===== src/rtl/fetch_sequencer_pkg.sv =====
// Shared defaults and BTB encodings for the fetch sequencer.
// Optional FETCH_SEQ_STATS_EN adds branch/mispredict statistics counters to the top.
package fetch_sequencer_pkg;

    localparam int WORD_SIZE_DEF    = 16;
    localparam int BTB_IDX_BITS_DEF = 4;
    localparam int RESET_PC_DEF     = 0;

    localparam logic [1:0] CTR_SNT = 2'b00;
    localparam logic [1:0] CTR_WNT = 2'b01;
    localparam logic [1:0] CTR_WT  = 2'b10;
    localparam logic [1:0] CTR_ST  = 2'b11;

    // What a resolved branch does to its BTB entry.
    typedef enum logic [1:0] {
        UPD_NONE  = 2'd0,
        UPD_TRAIN = 2'd1,
        UPD_ALLOC = 2'd2
    } upd_kind_e;

endpackage


===== src/rtl/fetch_sequencer_btb.sv =====
// Direct-mapped branch target buffer: async-read lookup, synchronous update with
// 2-bit saturating counters. Valid bits and counters reset; tags/targets do not.
module fetch_sequencer_btb
    import fetch_sequencer_pkg::*;
#(
    parameter int WORD_SIZE = WORD_SIZE_DEF,
    parameter int IDX_BITS  = BTB_IDX_BITS_DEF
) (
    input  logic                 clk,
    input  logic                 reset_n,
    input  logic [WORD_SIZE-1:0] lookup_pc,
    output logic                 lookup_hit,
    output logic [1:0]           lookup_ctr,
    output logic [WORD_SIZE-1:0] lookup_target,
    input  logic                 upd_en,
    input  logic                 upd_is_jump,
    input  logic                 upd_taken,
    input  logic [WORD_SIZE-1:0] upd_pc,
    input  logic [WORD_SIZE-1:0] upd_target
);

    localparam int ENTRIES = 1 << IDX_BITS;
    localparam int TAG_W   = WORD_SIZE - IDX_BITS;

    logic                 valid   [ENTRIES];
    logic [1:0]           ctrs    [ENTRIES];
    logic [TAG_W-1:0]     tags    [ENTRIES];
    logic [WORD_SIZE-1:0] targets [ENTRIES];

    logic [IDX_BITS-1:0]  l_idx;
    logic [TAG_W-1:0]     l_tag;
    logic [IDX_BITS-1:0]  u_idx;
    logic [TAG_W-1:0]     u_tag;
    logic                 u_hit;
    upd_kind_e            upd_kind;
    logic [1:0]           ctr_new;
    logic                 write_target;

    function automatic logic [1:0] ctr_sat_inc(input logic [1:0] c);
        return (c == CTR_ST) ? CTR_ST : c + 2'd1;
    endfunction

    function automatic logic [1:0] ctr_sat_dec(input logic [1:0] c);
        return (c == CTR_SNT) ? CTR_SNT : c - 2'd1;
    endfunction

    // Lookup port: reads pre-update contents, so a same-cycle write shows up next cycle.
    assign l_idx         = lookup_pc[IDX_BITS-1:0];
    assign l_tag         = lookup_pc[WORD_SIZE-1:IDX_BITS];
    assign lookup_hit    = valid[l_idx] && (tags[l_idx] == l_tag);
    assign lookup_ctr    = ctrs[l_idx];
    assign lookup_target = targets[l_idx];

    assign u_idx = upd_pc[IDX_BITS-1:0];
    assign u_tag = upd_pc[WORD_SIZE-1:IDX_BITS];
    assign u_hit = valid[u_idx] && (tags[u_idx] == u_tag);

    always_comb begin
        upd_kind = UPD_NONE;
        if (upd_en) begin
            if (u_hit) begin
                upd_kind = UPD_TRAIN;
            end else if (upd_taken) begin
                upd_kind = UPD_ALLOC;
            end
        end
    end

    always_comb begin
        ctr_new      = ctrs[u_idx];
        write_target = 1'b0;
        case (upd_kind)
            UPD_TRAIN: begin
                if (upd_is_jump) begin
                    ctr_new      = CTR_ST;
                    write_target = 1'b1;
                end else if (upd_taken) begin
                    ctr_new      = ctr_sat_inc(ctrs[u_idx]);
                    write_target = 1'b1;
                end else begin
                    ctr_new      = ctr_sat_dec(ctrs[u_idx]);
                end
            end
            UPD_ALLOC: begin
                ctr_new      = upd_is_jump ? CTR_ST : CTR_WT;
                write_target = 1'b1;
            end
            default: begin
                ctr_new      = ctrs[u_idx];
                write_target = 1'b0;
            end
        endcase
    end

    always_ff @(posedge clk or negedge reset_n) begin
        if (!reset_n) begin
            for (int i = 0; i < ENTRIES; i++) begin
                valid[i] <= 1'b0;
                ctrs[i]  <= CTR_WNT;
            end
        end else if (upd_kind != UPD_NONE) begin
            ctrs[u_idx] <= ctr_new;
            if (upd_kind == UPD_ALLOC) begin
                valid[u_idx] <= 1'b1;
            end
        end
    end

    // Tag/target storage is gated by the valid bit, so it carries no reset.
    always_ff @(posedge clk) begin
        if (upd_kind == UPD_ALLOC) begin
            tags[u_idx] <= u_tag;
        end
        if (write_target) begin
            targets[u_idx] <= upd_target;
        end
    end

endmodule


===== src/rtl/fetch_sequencer.sv =====
// Program counter, BTB-predicted next-PC selection and ID-stage misprediction redirect.
// Define FETCH_SEQ_STATS_EN to add saturating stat_branches / stat_mispredicts outputs.
module fetch_sequencer
    import fetch_sequencer_pkg::*;
#(
    parameter int                   WORD_SIZE    = WORD_SIZE_DEF,
    parameter int                   BTB_IDX_BITS = BTB_IDX_BITS_DEF,
    parameter logic [WORD_SIZE-1:0] RESET_PC     = WORD_SIZE'(RESET_PC_DEF)
) (
    input  logic                 clk,
    input  logic                 reset_n,
    input  logic                 stall,
    output logic [WORD_SIZE-1:0] if_pc,
    output logic                 if_pred_taken,
    output logic [WORD_SIZE-1:0] if_pred_target,
    output logic                 flush_if,
    input  logic                 id_valid,
    input  logic                 id_is_branch,
    input  logic                 id_is_jump,
    input  logic [WORD_SIZE-1:0] id_pc,
    input  logic                 id_taken,
    input  logic [WORD_SIZE-1:0] id_target,
    input  logic                 id_pred_taken,
    input  logic [WORD_SIZE-1:0] id_pred_target
`ifdef FETCH_SEQ_STATS_EN
    ,
    output logic [15:0]          stat_branches,
    output logic [15:0]          stat_mispredicts
`endif
);

    logic [WORD_SIZE-1:0] pc;
    logic [WORD_SIZE-1:0] pc_next;
    logic [WORD_SIZE-1:0] pc_inc;
    logic [WORD_SIZE-1:0] id_pc_inc;
    logic                 btb_hit;
    logic [1:0]           btb_ctr;
    logic [WORD_SIZE-1:0] btb_target;
    logic                 resolve;
    logic                 mispredict;

    fetch_sequencer_btb #(
        .WORD_SIZE (WORD_SIZE),
        .IDX_BITS  (BTB_IDX_BITS)
    ) u_btb (
        .clk           (clk),
        .reset_n       (reset_n),
        .lookup_pc     (pc),
        .lookup_hit    (btb_hit),
        .lookup_ctr    (btb_ctr),
        .lookup_target (btb_target),
        .upd_en        (resolve),
        .upd_is_jump   (id_is_jump),
        .upd_taken     (id_taken),
        .upd_pc        (id_pc),
        .upd_target    (id_target)
    );

    assign if_pc          = pc;
    assign if_pred_taken  = btb_hit && btb_ctr[1];
    assign if_pred_target = btb_hit ? btb_target : '0;

    // ID resolution is frozen while the hazard unit stalls; it re-resolves afterwards.
    assign resolve    = id_valid && !stall && (id_is_branch || id_is_jump);
    assign mispredict = resolve &&
                        ((id_taken != id_pred_taken) ||
                         (id_taken && (id_target != id_pred_target)));
    assign flush_if   = mispredict;

    assign pc_inc    = pc + WORD_SIZE'(1);
    assign id_pc_inc = id_pc + WORD_SIZE'(1);

    always_comb begin
        pc_next = pc_inc;
        if (mispredict) begin
            pc_next = id_taken ? id_target : id_pc_inc;
        end else if (stall) begin
            pc_next = pc;
        end else if (if_pred_taken) begin
            pc_next = if_pred_target;
        end
    end

    always_ff @(posedge clk or negedge reset_n) begin
        if (!reset_n) begin
            pc <= RESET_PC;
        end else begin
            pc <= pc_next;
        end
    end

`ifdef FETCH_SEQ_STATS_EN
    function automatic logic [15:0] stat_sat_inc(input logic [15:0] v);
        return (v == 16'hFFFF) ? v : v + 16'd1;
    endfunction

    always_ff @(posedge clk or negedge reset_n) begin
        if (!reset_n) begin
            stat_branches    <= 16'd0;
            stat_mispredicts <= 16'd0;
        end else begin
            if (resolve) begin
                stat_branches <= stat_sat_inc(stat_branches);
            end
            if (mispredict) begin
                stat_mispredicts <= stat_sat_inc(stat_mispredicts);
            end
        end
    end
`endif

endmodule

===== config.mk =====
export PLATFORM = asap7
export DESIGN_NAME = fetch_sequencer
export DESIGN_NICKNAME = d
export VERILOG_FILES = /design/src/rtl/fetch_sequencer_pkg.sv /design/src/rtl/fetch_sequencer_btb.sv /design/src/rtl/fetch_sequencer.sv
export SDC_FILE = /design/constraint.sdc
export NUM_CORES = 1
export LEC_CHECK = 0
export ABC_CLOCK_PERIOD_IN_PS = 680
export BUFFER_PORTS_ARGS = -buffer_cell BUFx2_ASAP7_75t_R
export CORE_MARGIN = 1
export CORE_UTILIZATION = 60
export CORNER = TC
export DETAILED_ROUTE_END_ITERATION = 6
export PLACE_DENSITY = 0.77
export SYNTH_ARGS = -nofsm -noshare
export SYNTH_HDL_FRONTEND = slang
export SYNTH_HIERARCHICAL = 1
export SYNTH_MINIMUM_KEEP_SIZE = 0
export SYNTH_SLANG_ARGS = --single-unit

===== constraint.sdc =====
# times in ps, capacitances in fF
create_clock -name clk -period 680 [get_ports clk]
set_input_delay 68 -clock clk [delete_from_list [all_inputs] [get_ports clk]]
set_output_delay 68 -clock clk [all_outputs]
set_load 1 [all_outputs]

# Word-level counts from Yosys, hierarchy flattened
# Memory sizes are Yosys's and may differ from the RTL's.
# Index checks and enable logic that the tools add are counted.
[word_totals]
register_bits = 64
output_inout_bits = 34
inputBits = 56
elab_cells = 105
mem_count = 2
ramBits = 448
[classes]
eq_ne = 8
muxes = 38
magnitude_cmp = 3
addsub = 4
n_reduce_logical = 14
n_bitwise = 3
[memory_table]
columns = ["memory", "words", "word_bits", "rd", "rd_clocked_by_memory_dff", "write_ports", "line", "text"]
rows = [
  ["u_btb.targets", 16, 16, 1, 0, 1, "fetch_sequencer_btb.sv:28", "logic [WORD_SIZE-1:0] targets [ENTRIES];"],
  ["u_btb.tags", 16, 12, 2, 0, 1, "fetch_sequencer_btb.sv:27", "logic [TAG_W-1:0] tags [ENTRIES];"],
]
[op_table]
columns = ["op", "count"]
rows = [
  ["two-way mux 16 bit", 5],
  ["adder 16 x 1 -> 16 bit, second input constant", 2],
  ["bitwise mux 32 bit", 1],
  ["== test 12 bit", 2],
  ["two-way mux 2 bit", 12],
  ["binary-select mux 2 bit (select 4 bit)", 2],
  ["inequality test 16 bit", 1],
  ["OR 16 bit", 1],
  ["two-way mux 1 bit", 12],
  [">= comparator 5 bit, second input constant", 2],
  ["inverter 4 -> 5 bit", 2],
  ["binary-select mux 1 bit (select 4 bit)", 2],
  ["demux 2 bit (select 4 bit)", 1],
  ["logical AND 1 bit", 8],
  ["less-than comparator 5 x 1 -> 1 bit, second input constant", 1],
  ["demux 1 bit (select 4 bit)", 1],
  ["== test 2 bit, second input constant", 2],
  ["one-hot mux 2 bit (2 select lines)", 1],
  ["adder 2 x 1 -> 2 bit, second input constant", 1],
  ["== test 2 x 1 -> 1 bit, second input constant", 1],
  ["logical NOT 2 bit", 1],
  ["logical OR 1 bit", 2],
  ["inequality test 2 x 1 -> 1 bit, second input constant", 1],
  ["one-hot mux 1 bit (2 select lines)", 1],
  ["other kinds (5)", 5],
]

# Longest topological paths before layout
# Gate-level depths: netlist of run 1.
[depth]
word_depth = 11
ltp_mapped = 18
ltp_nobuf = 15

# Hierarchy
# The synthesis of run 1 kept the hierarchy.
[by_module_without_submodules]
columns = ["mod", "area_per_inst_um2", "n_inst", "cells_each", "seq_area_each_um2"]
rows = [
  ["fetch_sequencer_btb", 401.869, 1, 3467, 148.833],
  ["fetch_sequencer", 30.312, 1, 257, 6.065],
]

# Least setup slack after synthesis of run 1
# Ideal clock, no wire load.
[synth_timing]
path_type = "register to register"
start = "register pc[1], in the netlist if_pc[1]"
end = "register pc[13], in the netlist if_pc[13]"
slack_ps = 73.8
t_arrival_ps = 577.6
stages_incl_launch_ff = 18
cell_sequence = "DFFASRHQNx1 INVx1 BUFx2 BUFx2 BUFx2 BUFx2 OA211x2 OR3x1 OA211x2 AO21x1 XNOR2x2 AND4x1 NAND2x1 INVx1 BUFx2 NAND2x1 OA211x2 AOI221x1"
[synth_between]
elab_chain_len = 9
word_cells_on_any_way = 17
[synth_rtl]
columns = ["item", "line", "text"]
rows = [
  ["from (decl)", "fetch_sequencer.sv:32", "logic [WORD_SIZE-1:0] pc;"],
  ["from (signal assigned)", "fetch_sequencer.sv:88", "pc <= pc_next;"],
  ["branches (longest 4 deep; another with memory (16 x 12 bit))", "--", ""],
  ["logical AND 1 bit (*)", "fetch_sequencer_btb.sv:50", "assign lookup_hit = valid[l_idx] && (tags[l_idx] == l_tag);"],
  ["via btb_hit", "fetch_sequencer.sv:36", "logic btb_hit;"],
  ["logical AND 1 bit (*)", "fetch_sequencer.sv:60", "assign if_pred_taken = btb_hit && btb_ctr[1];"],
  ["via if_pred_taken", "fetch_sequencer.sv:14", "output logic if_pred_taken,"],
  ["two-way mux 16 bit (*)", "fetch_sequencer.sv:79", "end else if (if_pred_taken) begin"],
  ["two-way mux 16 bit (*)", "fetch_sequencer.sv:77", "end else if (stall) begin"],
  ["two-way mux 16 bit (*)", "fetch_sequencer.sv:75", "if (mispredict) begin"],
]
# Mark *: on every way through the listed nets, which the timed path passes. The select of a mux whose other input is x is not followed.
# A chain may end at the register's enable or synchronous reset.

# Final worst setup path of run 1
[layout_timing]
start = "register pc[0], in the netlist if_pc[0]"
end = "output if_pred_target[10]"
[layout_between]
elab_chain_len = 6
word_cells_on_any_way = 9
[layout_rtl]
columns = ["item", "line", "text"]
rows = [
  ["branches (longest 4 deep; another with memory (16 x 12 bit))", "--", ""],
  ["logical AND 1 bit (*)", "fetch_sequencer_btb.sv:50", ""],
  ["via btb_hit", "fetch_sequencer.sv:36", ""],
  ["two-way mux 16 bit (*)", "fetch_sequencer.sv:61", "assign if_pred_target = btb_hit ? btb_target : '0;"],
  ["to (decl)", "fetch_sequencer.sv:15", "output logic [WORD_SIZE-1:0] if_pred_target,"],
]
# Marked as above.

==> results of run 1 <==
final cells by class:
class,count,area [µm²]
tie cells,64,2.80
inverters,461,20.5
flip-flops and latches,512,155
repair inverters,1,0.0583
fillers,3671,260
multi-input cells,2382,229
clock buffers,46,12.3
clock inverters,7,0.656
well taps,246,7.17
repair buffers,205,20.4
worst register-to-register path, delay by kind of cell, from the launching register on:
kind | cells | stage delay (ps)
and+or+nand+nor | 8 | 240
AOI/OAI and AO/OA | 5 | 164
buffers and inverters | 3 | 98
xor gates and xnor gates | 1 | 34
DFF | 1 | 76
flip-flops by register name, summed over array words and instances (netlist names):
name           flops
u_btb/targets    256
u_btb/tags       192
u_btb/ctrs        32
if_pc             16
u_btb/valid       16
per-layer routing:
metal	part of all wire, %	global-route usage, %	up-vias
M1	-	-	12400
M2	33	38.7	18400
M3	46	30.3	3590
M4	18	5.30	270
M5	2.7	2.85	6
M6	0.026	0	4
M7	0.035	0.00674	-
through the flow:
stage	instances	util, %	cell area, µm²
after detailed placement	3839	60.7	429
after global routing	3924	63.3	447
after floorplan	3761	-	433
after CTS	3897	62.7	443
after global placement	3839	60.7	429
final	3924	63.3	447
how the worst max path moves through the flow:
stage | start | endpoint | slack [ps]
2_1_floorplan | if_pc[1] | if_pc[13] | 74
3_3_place_gp | id_pc[0] | u_btb/tags[15][7] | 6
3_5_place_dp | id_pc[0] | u_btb/tags[15][7] | 2
4_1_cts | if_pc[0] | if_pred_target[10] | 1
5_1_grt | if_pc[0] | if_pred_target[10] | -1
6_report | if_pc[0] | if_pred_target[10] | 0.5
cells in the final DEF (no fill, tap or decap), drive strengths merged, types with 4 or more instances in the layout:
cell and instances:
AO21 634, OR4 19, OR3 103, INV 469, OAI22 5, AOI211 8, AO32 4, AND2 51
OR5 8, DFFHQN 448, AO221 5, AOI221 4, DFFASRHQN 64, AND4 28, TIEHI 64, OR2 12
AND3 437, BUF 251, OAI21 10, OA211 350, NAND2 404, XNOR2 40, AOI21 38, OA21 83
XOR2 4, NOR2 118
repair_timing:
action	4_1_cts	5_1_grt
cloned	0	11
setup buffers	3	16
hold buffers	2	0
endpoints found under the setup margin	17	17
resized for setup	11	35
hold endpoints to repair	18	0
pin swaps	1	4
power by group:
group / internal [W] / switching, W
sequential: 0.00104 / 0.0000788
clock: 0.000388 / 0.000328
combinational: 0.000489 / 0.000531
==> flow_summary.json, run 1 <==
{
  "status": "completed",
  "fmax_mhz": 1470,
  "maxCapViolCount": 0,
  "cts_num_sinks": 512,
  "routedWlPerCell_um": 2.94,
  "r2r_cells": 17,
  "wl_m4_um": 2090,
  "min_to": "u_btb/tags[11][5]",
  "r2r_start": "if_pc[0]",
  "dr.pass1.iters": 5,
  "hold_viol_final": 0,
  "grt_pass1_vias": 29500,
  "diodes": 0,
  "powerDensity_nw_per_um2": 6380,
  "rows": 98,
  "end_kind": "output pin",
  "critPathBufInv": 4,
  "drtAntennaViolNets": 0,
  "groute.usage.overall_pct": 15.7,
  "ir_drop_mv": 3.33,
  "whs_path_depth": 2,
  "ctsLongestPathBuffers": 3,
  "r2r_slack_ps": 59,
  "maxSlewHeadroom_pct": 13.5,
  "mappedNetlistArea_um2": 430,
  "worstMarginPinSlew_ps": 277,
  "drc_errors": 0,
  "grt_first_pass_wirelength_um": 16700,
  "cp_slowest_stage_delay_ps": 76,
  "tns_ps": 0,
  "grt_max_degree": 110,
  "crit_slowest_cell": "DFFASRHQNx1",
  "total_power_w": 0.00285,
  "die-area_um2": 827,
  "drive_above_1_share_pct": 22.9,
  "num-nets-final": 3712,
  "syn_avg_cell_area_um2": 0.116,
  "hold_path_class": "primary input to flip-flop",
  "slew_violations": 0,
  "core_region_area_um2": 707,
  "ys_warn_count": 33,
  "clkTransAtPathRegs_ps": 18,
  "via_per_inst": 8.83,
  "path_max_fanout": 29,
  "die_w_um": 28.8,
  "die_height_um": 28.8,
  "htreeDepth": 1,
  "fin_crit_ps": 679,
  "synth_cells": 3699,
  "skew_ps": 14.2,
  "p_leak_nw": 400,
  "ios": 90,
  "portBuffers": 89,
  "initial_core_util_pct": 60.8,
  "cts_buffers": 29,
  "place_hpwl_um": 7470,
  "vias": 34600,
  "rr_endpoint": "if_pc[3]",
  "fin_ws_ps": 0.536,
  "wl_m3_um": 5270,
  "critPathKind": "flip-flop to output pin",
  "cp_cell_sequence": "INVx4 -> BUFx16f -> NAND2x1 -> OA211x2 -> OR3x1 -> OA211x2 -> AO21x1 -> XNOR2x2 -> AND4x1 -> AND4x1 -> AND4x2 -> BUFx6f -> AND2x2 -> BUFx2",
  "m2_length_um": 3860,
  "holdWs_ps": 11.9,
  "cp_num_cells": 14,
  "place_congestion": 0.634,
  "area_growth_pct": 4.10,
  "min_from": "id_pc[9]",
  "pre_cts_ws_ps": 2.10,
  "insertion_delay_ps": 107,
  "grt-ovfl-total": 0,
  "crit_family": "simple AND/OR/NAND/NOR gates",
  "arrival_ps": 611,
  "cp-start-kind": "flip-flop",
  "drt-initial-drc-count": 1176,
  "setup_viol": 0,
  "critPathRequiredTime_ps": 612,
  "cts_tree": "done",
  "cts.root.buffer_cell": "BUFx8",
  "period_share_pct": 99.9,
  "routed_wl_um": 11500
}
(Power assumes the default switching activity.)
==> run 2, diff against run 1 <==
--- a/config.mk
+++ b/config.mk
@@ -6,12 +6,12 @@
 export NUM_CORES = 1
 export LEC_CHECK = 0
 export ABC_CLOCK_PERIOD_IN_PS = 680
-export BUFFER_PORTS_ARGS = -buffer_cell BUFx2_ASAP7_75t_R
 export CORE_MARGIN = 1
 export CORE_UTILIZATION = 60
 export CORNER = TC
 export DETAILED_ROUTE_END_ITERATION = 6
-export PLACE_DENSITY = 0.77
+export DONT_BUFFER_PORTS = 1
+export PLACE_DENSITY = 0.76
 export SYNTH_ARGS = -nofsm -noshare
 export SYNTH_HDL_FRONTEND = slang
 export SYNTH_HIERARCHICAL = 1
==> flow_summary.json, run 2 (synthesis gave the netlist of run 1 again) <==
{
  "slew_violations": 0,
  "grt_busiest_layer": "M3",
  "rows": 98,
  "routedWlPerCell_um": 3.02,
  "grt-ovfl-total": 0,
  "final_area_um2": 440,
  "via_per_inst": 8.86,
  "layout_common_cells": "AO21x1 (613), INVx1 (451), DFFHQNx1 (448), AND3x1 (437), NAND2x1 (401)",
  "multiInputGateArea_um2": 229,
  "status": "completed",
  "maxSlewHeadroom_pct": 8.89,
  "period_share_pct": 99.1,
  "clkTransAtPathRegs_ps": 18,
  "hold_path_class": "primary input to flip-flop",
  "cts.root.buffer_cell": "BUFx8",
  "ir_drop_mv": 3.96,
  "maxCapViolCount": 0,
  "ios": 90,
  "cp-start-kind": "flip-flop",
  "grt_pass1_vias": 29200,
  "powerDensity_nw_per_um2": 6280,
  "worstMarginPinSlew_ps": 292,
  "skew_ps": 13.2,
  "cts_num_sinks": 512,
  "cts_buffers": 29,
  "grt_max_degree": 232,
  "place_congestion": 0.610,
  "pre_cts_ws_ps": 36.1,
  "routed_wl_um": 11600,
  "area_growth_pct": 2.46,
  "hold_viol_final": 0,
  "grt_util_m2_pct": 34.2,
  "postPlaceCellArea_um2": 422,
  "seq_area_um2": 155,
  "drc_errors": 0,
  "top_regs": "u_btb/targets x256, u_btb/tags x192, u_btb/ctrs x32",
  "grtUsagem3_pct": 34.3,
  "setup_viol": 0,
  "fmax_mhz": 1480,
  "cts_tree": "done",
  "fin_crit_ps": 674,
  "regMostFlops": "u_btb/targets",
  "groute.usage.overall_pct": 15.8,
  "use_m4_pct": 3.30,
  "htreeDepth": 1,
  "drt-initial-drc-count": 1119,
  "core_region_area_um2": 707,
  "grt_first_pass_wirelength_um": 16700,
  "path_max_fanout": 25,
  "die_height_um": 28.8,
  "critPathKind": "flip-flop to output pin",
  "ctsLongestPathBuffers": 3,
  "dr.pass1.iters": 4,
  "final_common_cell": "AO21x1",
  "diodes": 0,
  "largest_register_ffs": 256,
  "die_w_um": 28.8,
  "fin_ws_ps": 5.96,
  "critPathRequiredTime_ps": 612,
  "initial_core_util_pct": 60.8,
  "portBuffers": 0,
  "insertion_delay_ps": 107,
  "drive_above_1_share_pct": 21.3,
  "place_hpwl_um": 7140,
  "die-area_um2": 827,
  "arrival_ps": 606,
  "fillers": 3703,
  "p_leak_nw": 392,
  "drtAntennaViolNets": 0,
  "num-nets-final": 3638,
  "end_kind": "output pin",
  "tns_ps": 0,
  "vias": 34100
}
-- run 2: cell count changes in the layout (fill, tap and decap cells not counted), sizes merged --
cell | before | now
INV | 469 | 470
BUF | 251 | 177
-- run 2: report_power, final --
part / total [W] / internal, W / leakage (nW) / switching (W)
registers: 0.00112 / 0.00104 / 112 / 0.0000796
clock network: 0.000682 / 0.000357 / 18.4 / 0.000325
logic: 0.000966 / 0.000467 / 262 / 0.000498
-- run 2: metal layers --
metal / routed length [µm] / part of all wire, %
M7: 11 / 0.094
M2: 3610 / 31
M3: 5930 / 51
M4: 1530 / 13
M5: 559 / 4.8
M6: 4 / 0.034
-- run 2: path summary, 6_finish.rpt --
path / startpoint / endpoint / slack [ps] / cells after the start
worst min register to register: u_btb/valid[4] / u_btb/valid[4] / 64 / 1
worst max-delay path: if_pc[0] / if_pred_target[10] / 6 / 14
worst max register to register: if_pc[1] / if_pc[5] / 60 / 17
min in group asynchronous: reset_n / u_btb/ctrs[21] / 12 / 3
worst min-delay path: id_target[10] / if_pc[10] / 6 / 2
max in group asynchronous: reset_n / u_btb/ctrs[22] / 579 / 3
-- run 2: final cells by class --
cell class / count / share of cell area [%]
Tap cell: 246 / 1.63
Timing Repair Buffer: 130 / 3.20
Tie cell: 64 / 0.636
Clock inverter: 7 / 0.142
Inverter: 461 / 4.65
Sequential cell: 512 / 35.2
Clock buffer: 47 / 2.63
Multi-Input combinational cell: 2382 / 51.9
Timing Repair inverter: 2 / 0.0232
-- run 2: per-stage QoR --
step	util (%)	hold slack, ps	cells	power, W
after global routing	62.3	1.23	3851	0.00282
after detailed placement	59.6	48.0	3738	0.00204
after CTS	61.8	2.41	3832	0.00271
after global placement	59.6	48.2	3738	0.00203
after floorplan	-	41.3	3761	0.00194
final	62.3	5.97	3851	0.00277
-- run 2: critical path, cell delays in order (launching register included) --
cell	delay, ps
DFFASRHQNx1	74
INVx4	19
BUFx3	26
INVx6	18
OA211x2	48
OR3x1	28
OA211x2	42
AO21x1	29
XNOR2x2	30
AND4x1	29
AND4x1	30
AND4x2	49
BUFx6f	26
AND2x2	21
BUFx3	18
-- run 2: timing repair --
action | in CTS | in global routing
setup buffers | 2 | 11
endpoints found under the hold margin | 525 | 0
hold buffers | 38 | 0
cloned | 0 | 7
pin swaps | 1 | 6
endpoints found under the setup margin | 17 | 17
==> run 3, diff against run 2 <==
==> constraint.sdc (replaced) <==
# times in ps, capacitances in fF
create_clock -name clk -period 680 [get_ports clk]
set_input_delay 68 -clock clk [delete_from_list [all_inputs] [get_ports clk]]
set_output_delay 68 -clock clk [all_outputs]
set_load 5 [all_outputs]
==> flow_summary.json, run 3 (synthesis gave the netlist of run 1 again) <==
{
  "fin_crit_ps": 735,
  "die-area_um2": 827,
  "path_max_fanout": 141,
  "total_power_w": 0.00277,
  "drt-initial-drc-count": 1027,
  "grt_first_pass_wirelength_um": 16900,
  "cts_tree": "done",
  "largest_register_ffs": 256,
  "status": "complete, but fails checks",
  "portBuffers": 0,
  "seq_area_um2": 155,
  "num-nets-final": 3643,
  "maxCapViolCount": 0,
  "rsz0062_at_grt": "false",
  "initial_core_util_pct": 60.8,
  "die_w_um": 28.8,
  "violations": "max-slew violations, negative setup slack",
  "combPwrFrac_pct": 35.5,
  "fmax_mhz": 1360,
  "critPathRequiredTime_ps": 764,
  "critPathLaunch": "id_pc[1]",
  "internal-power_w": 0.00184,
  "swShare_pct": 33.7,
  "vias": 34300,
  "r2r_cells": 10,
  "fin_util_pct": 62.3,
  "drc_errors": 0,
  "via_per_inst": 8.90,
  "drive_above_1_share_pct": 21.4,
  "critPathKind": "primary input to flip-flop",
  "cp-start-kind": "primary input",
  "grt-ovfl-total": 0,
  "place_congestion": 0.601,
  "core_region_area_um2": 707,
  "switchingPower_w": 0.000934,
  "r2r_slack_ps": 43,
  "arrival_ps": 819,
  "pwr-share-seq_pct": 40.3,
  "powerDensity_nw_per_um2": 6290,
  "hold_viol_final": 0,
  "die_height_um": 28.8,
  "routed_wl_um": 11700,
  "ir_drop_mv": 4.06,
  "cts_num_sinks": 512,
  "clkTransAtPathRegs_ps": 18,
  "p_leak_nw": 393,
  "area_growth_pct": 2.55,
  "ctsLongestPathBuffers": 3,
  "cp-endpoint": "u_btb/tags[4][5]",
  "top_regs": "u_btb/targets x256, u_btb/tags x192, u_btb/ctrs x32",
  "rows": 98,
  "drtAntennaViolNets": 0,
  "grt_max_degree": 232,
  "groute.usage.overall_pct": 16.1,
  "grt_pass1_vias": 29500,
  "final_common_cell": "AO21x1",
  "r2r_start": "u_btb/tags[2][8]",
  "dr.pass1.iters": 5,
  "worstMarginPinSlew_ps": 323,
  "slew_violations": 9,
  "regMostFlops": "u_btb/targets",
  "htreeDepth": 1,
  "fin_ws_ps": -55.0,
  "setup_viol": 71,
  "diodes": 0,
  "rr_endpoint": "u_btb/tags[4][5]",
  "ios": 90,
  "hold_path_class": "primary input to async pin",
  "layout_common_cells": "AO21x1 (613), INVx1 (450), DFFHQNx1 (448), AND3x1 (437), NAND2x1 (402)",
  "fillers": 3670,
  "p_clk_share_pct": 24.2,
  "maxSlewHeadroom_pct": -1.06,
  "cts.root.buffer_cell": "BUFx8",
  "multiInputGateArea_um2": 229,
  "cts_buffers": 29,
  "period_share_pct": 108,
  "skew_ps": 13.3,
  "end_kind": "flip-flop",
  "routedWlPerCell_um": 3.04,
  "place_hpwl_um": 7150,
  "insertion_delay_ps": 106
}
run 3: final cells by class:
type | instances | area share (%)
clock inverter | 18 | 0.440
clock buffer | 36 | 2.30
inverter | 461 | 4.64
timing repair inverter | 3 | 0.0397
tap | 246 | 1.63
sequential | 512 | 35.1
tie | 64 | 0.635
multi-input combinational | 2382 | 51.9
timing repair buffer | 134 | 3.31
run 3: repair_timing:
| item | in CTS | in global routing |
|---|---|---|
| hold buffers | 40 | 2 |
| setup buffers | 7 | 12 |
| endpoints found under the setup margin | 17 | 17 |
| pin swaps | 0 | 3 |
| hold endpoints to repair | 526 | 2 |
| gates cloned | 2 | 6 |
run 3: metal layers:
layer	global-route usage (%)	wire (µm)
M7	0.189	15
M6	0	4
M5	4.47	552
M4	3.44	1620
M3	34.7	5930
M2	35.3	3610
run 3: worst min path at each step:
| stage | slack (ps) | from | endpoint | depth (start not counted) |
|---|---|---|---|---|
| 3_3_place_gp | 48 | reset_n | if_pc[10] | 0 |
| 5_1_grt | 2 | reset_n | u_btb/valid[9] | 3 |
| 4_1_cts | 2 | id_pc[9] | if_pc[9] | 3 |
| 2_1_floorplan | 41 | reset_n | u_btb/ctrs[0] | 0 |
| 6_report | 7 | reset_n | u_btb/valid[9] | 3 |
| 3_5_place_dp | 48 | reset_n | if_pc[10] | 0 |
run 3: power groups by stage:
stage	Combinational, W	Clock [W]	Sequential (W)
after detailed placement	0.000900	0	0.00115
after floorplan	0.000815	0	0.00114
final	0.000985	0.000671	0.00112
after CTS	0.000936	0.000668	0.00112
after global placement	0.000893	0	0.00115
after global routing	0.00101	0.000691	0.00112
run 3: worst max-delay path, cell delays in order:
cell,delay [ps]
BUFx24,58
OA211x2,89
OA211x2,35
OR5x1,49
OR5x1,69
OR4x1,51
BUFx6f,33
NAND2x1,128
AO21x1,37
run 3: through the flow:
| stage | area [µm²] | instances | setup TNS (ps) | hold slack (ps) | setup WS, ps |
|---|---|---|---|---|---|
| final | 441 | 3856 | -1791 | 6.82 | -55.0 |
| after CTS | 438 | 3835 | 0 | 1.71 | 2.35 |
| after global routing | 441 | 3856 | 0 | 2.41 | 0.0647 |
| after detailed placement | 422 | 3732 | 0 | 47.9 | 22.9 |
| after global placement | 422 | 3732 | 0 | 48.1 | 27.3 |
| after floorplan | 433 | 3761 | 0 | 41.3 | 42.4 |
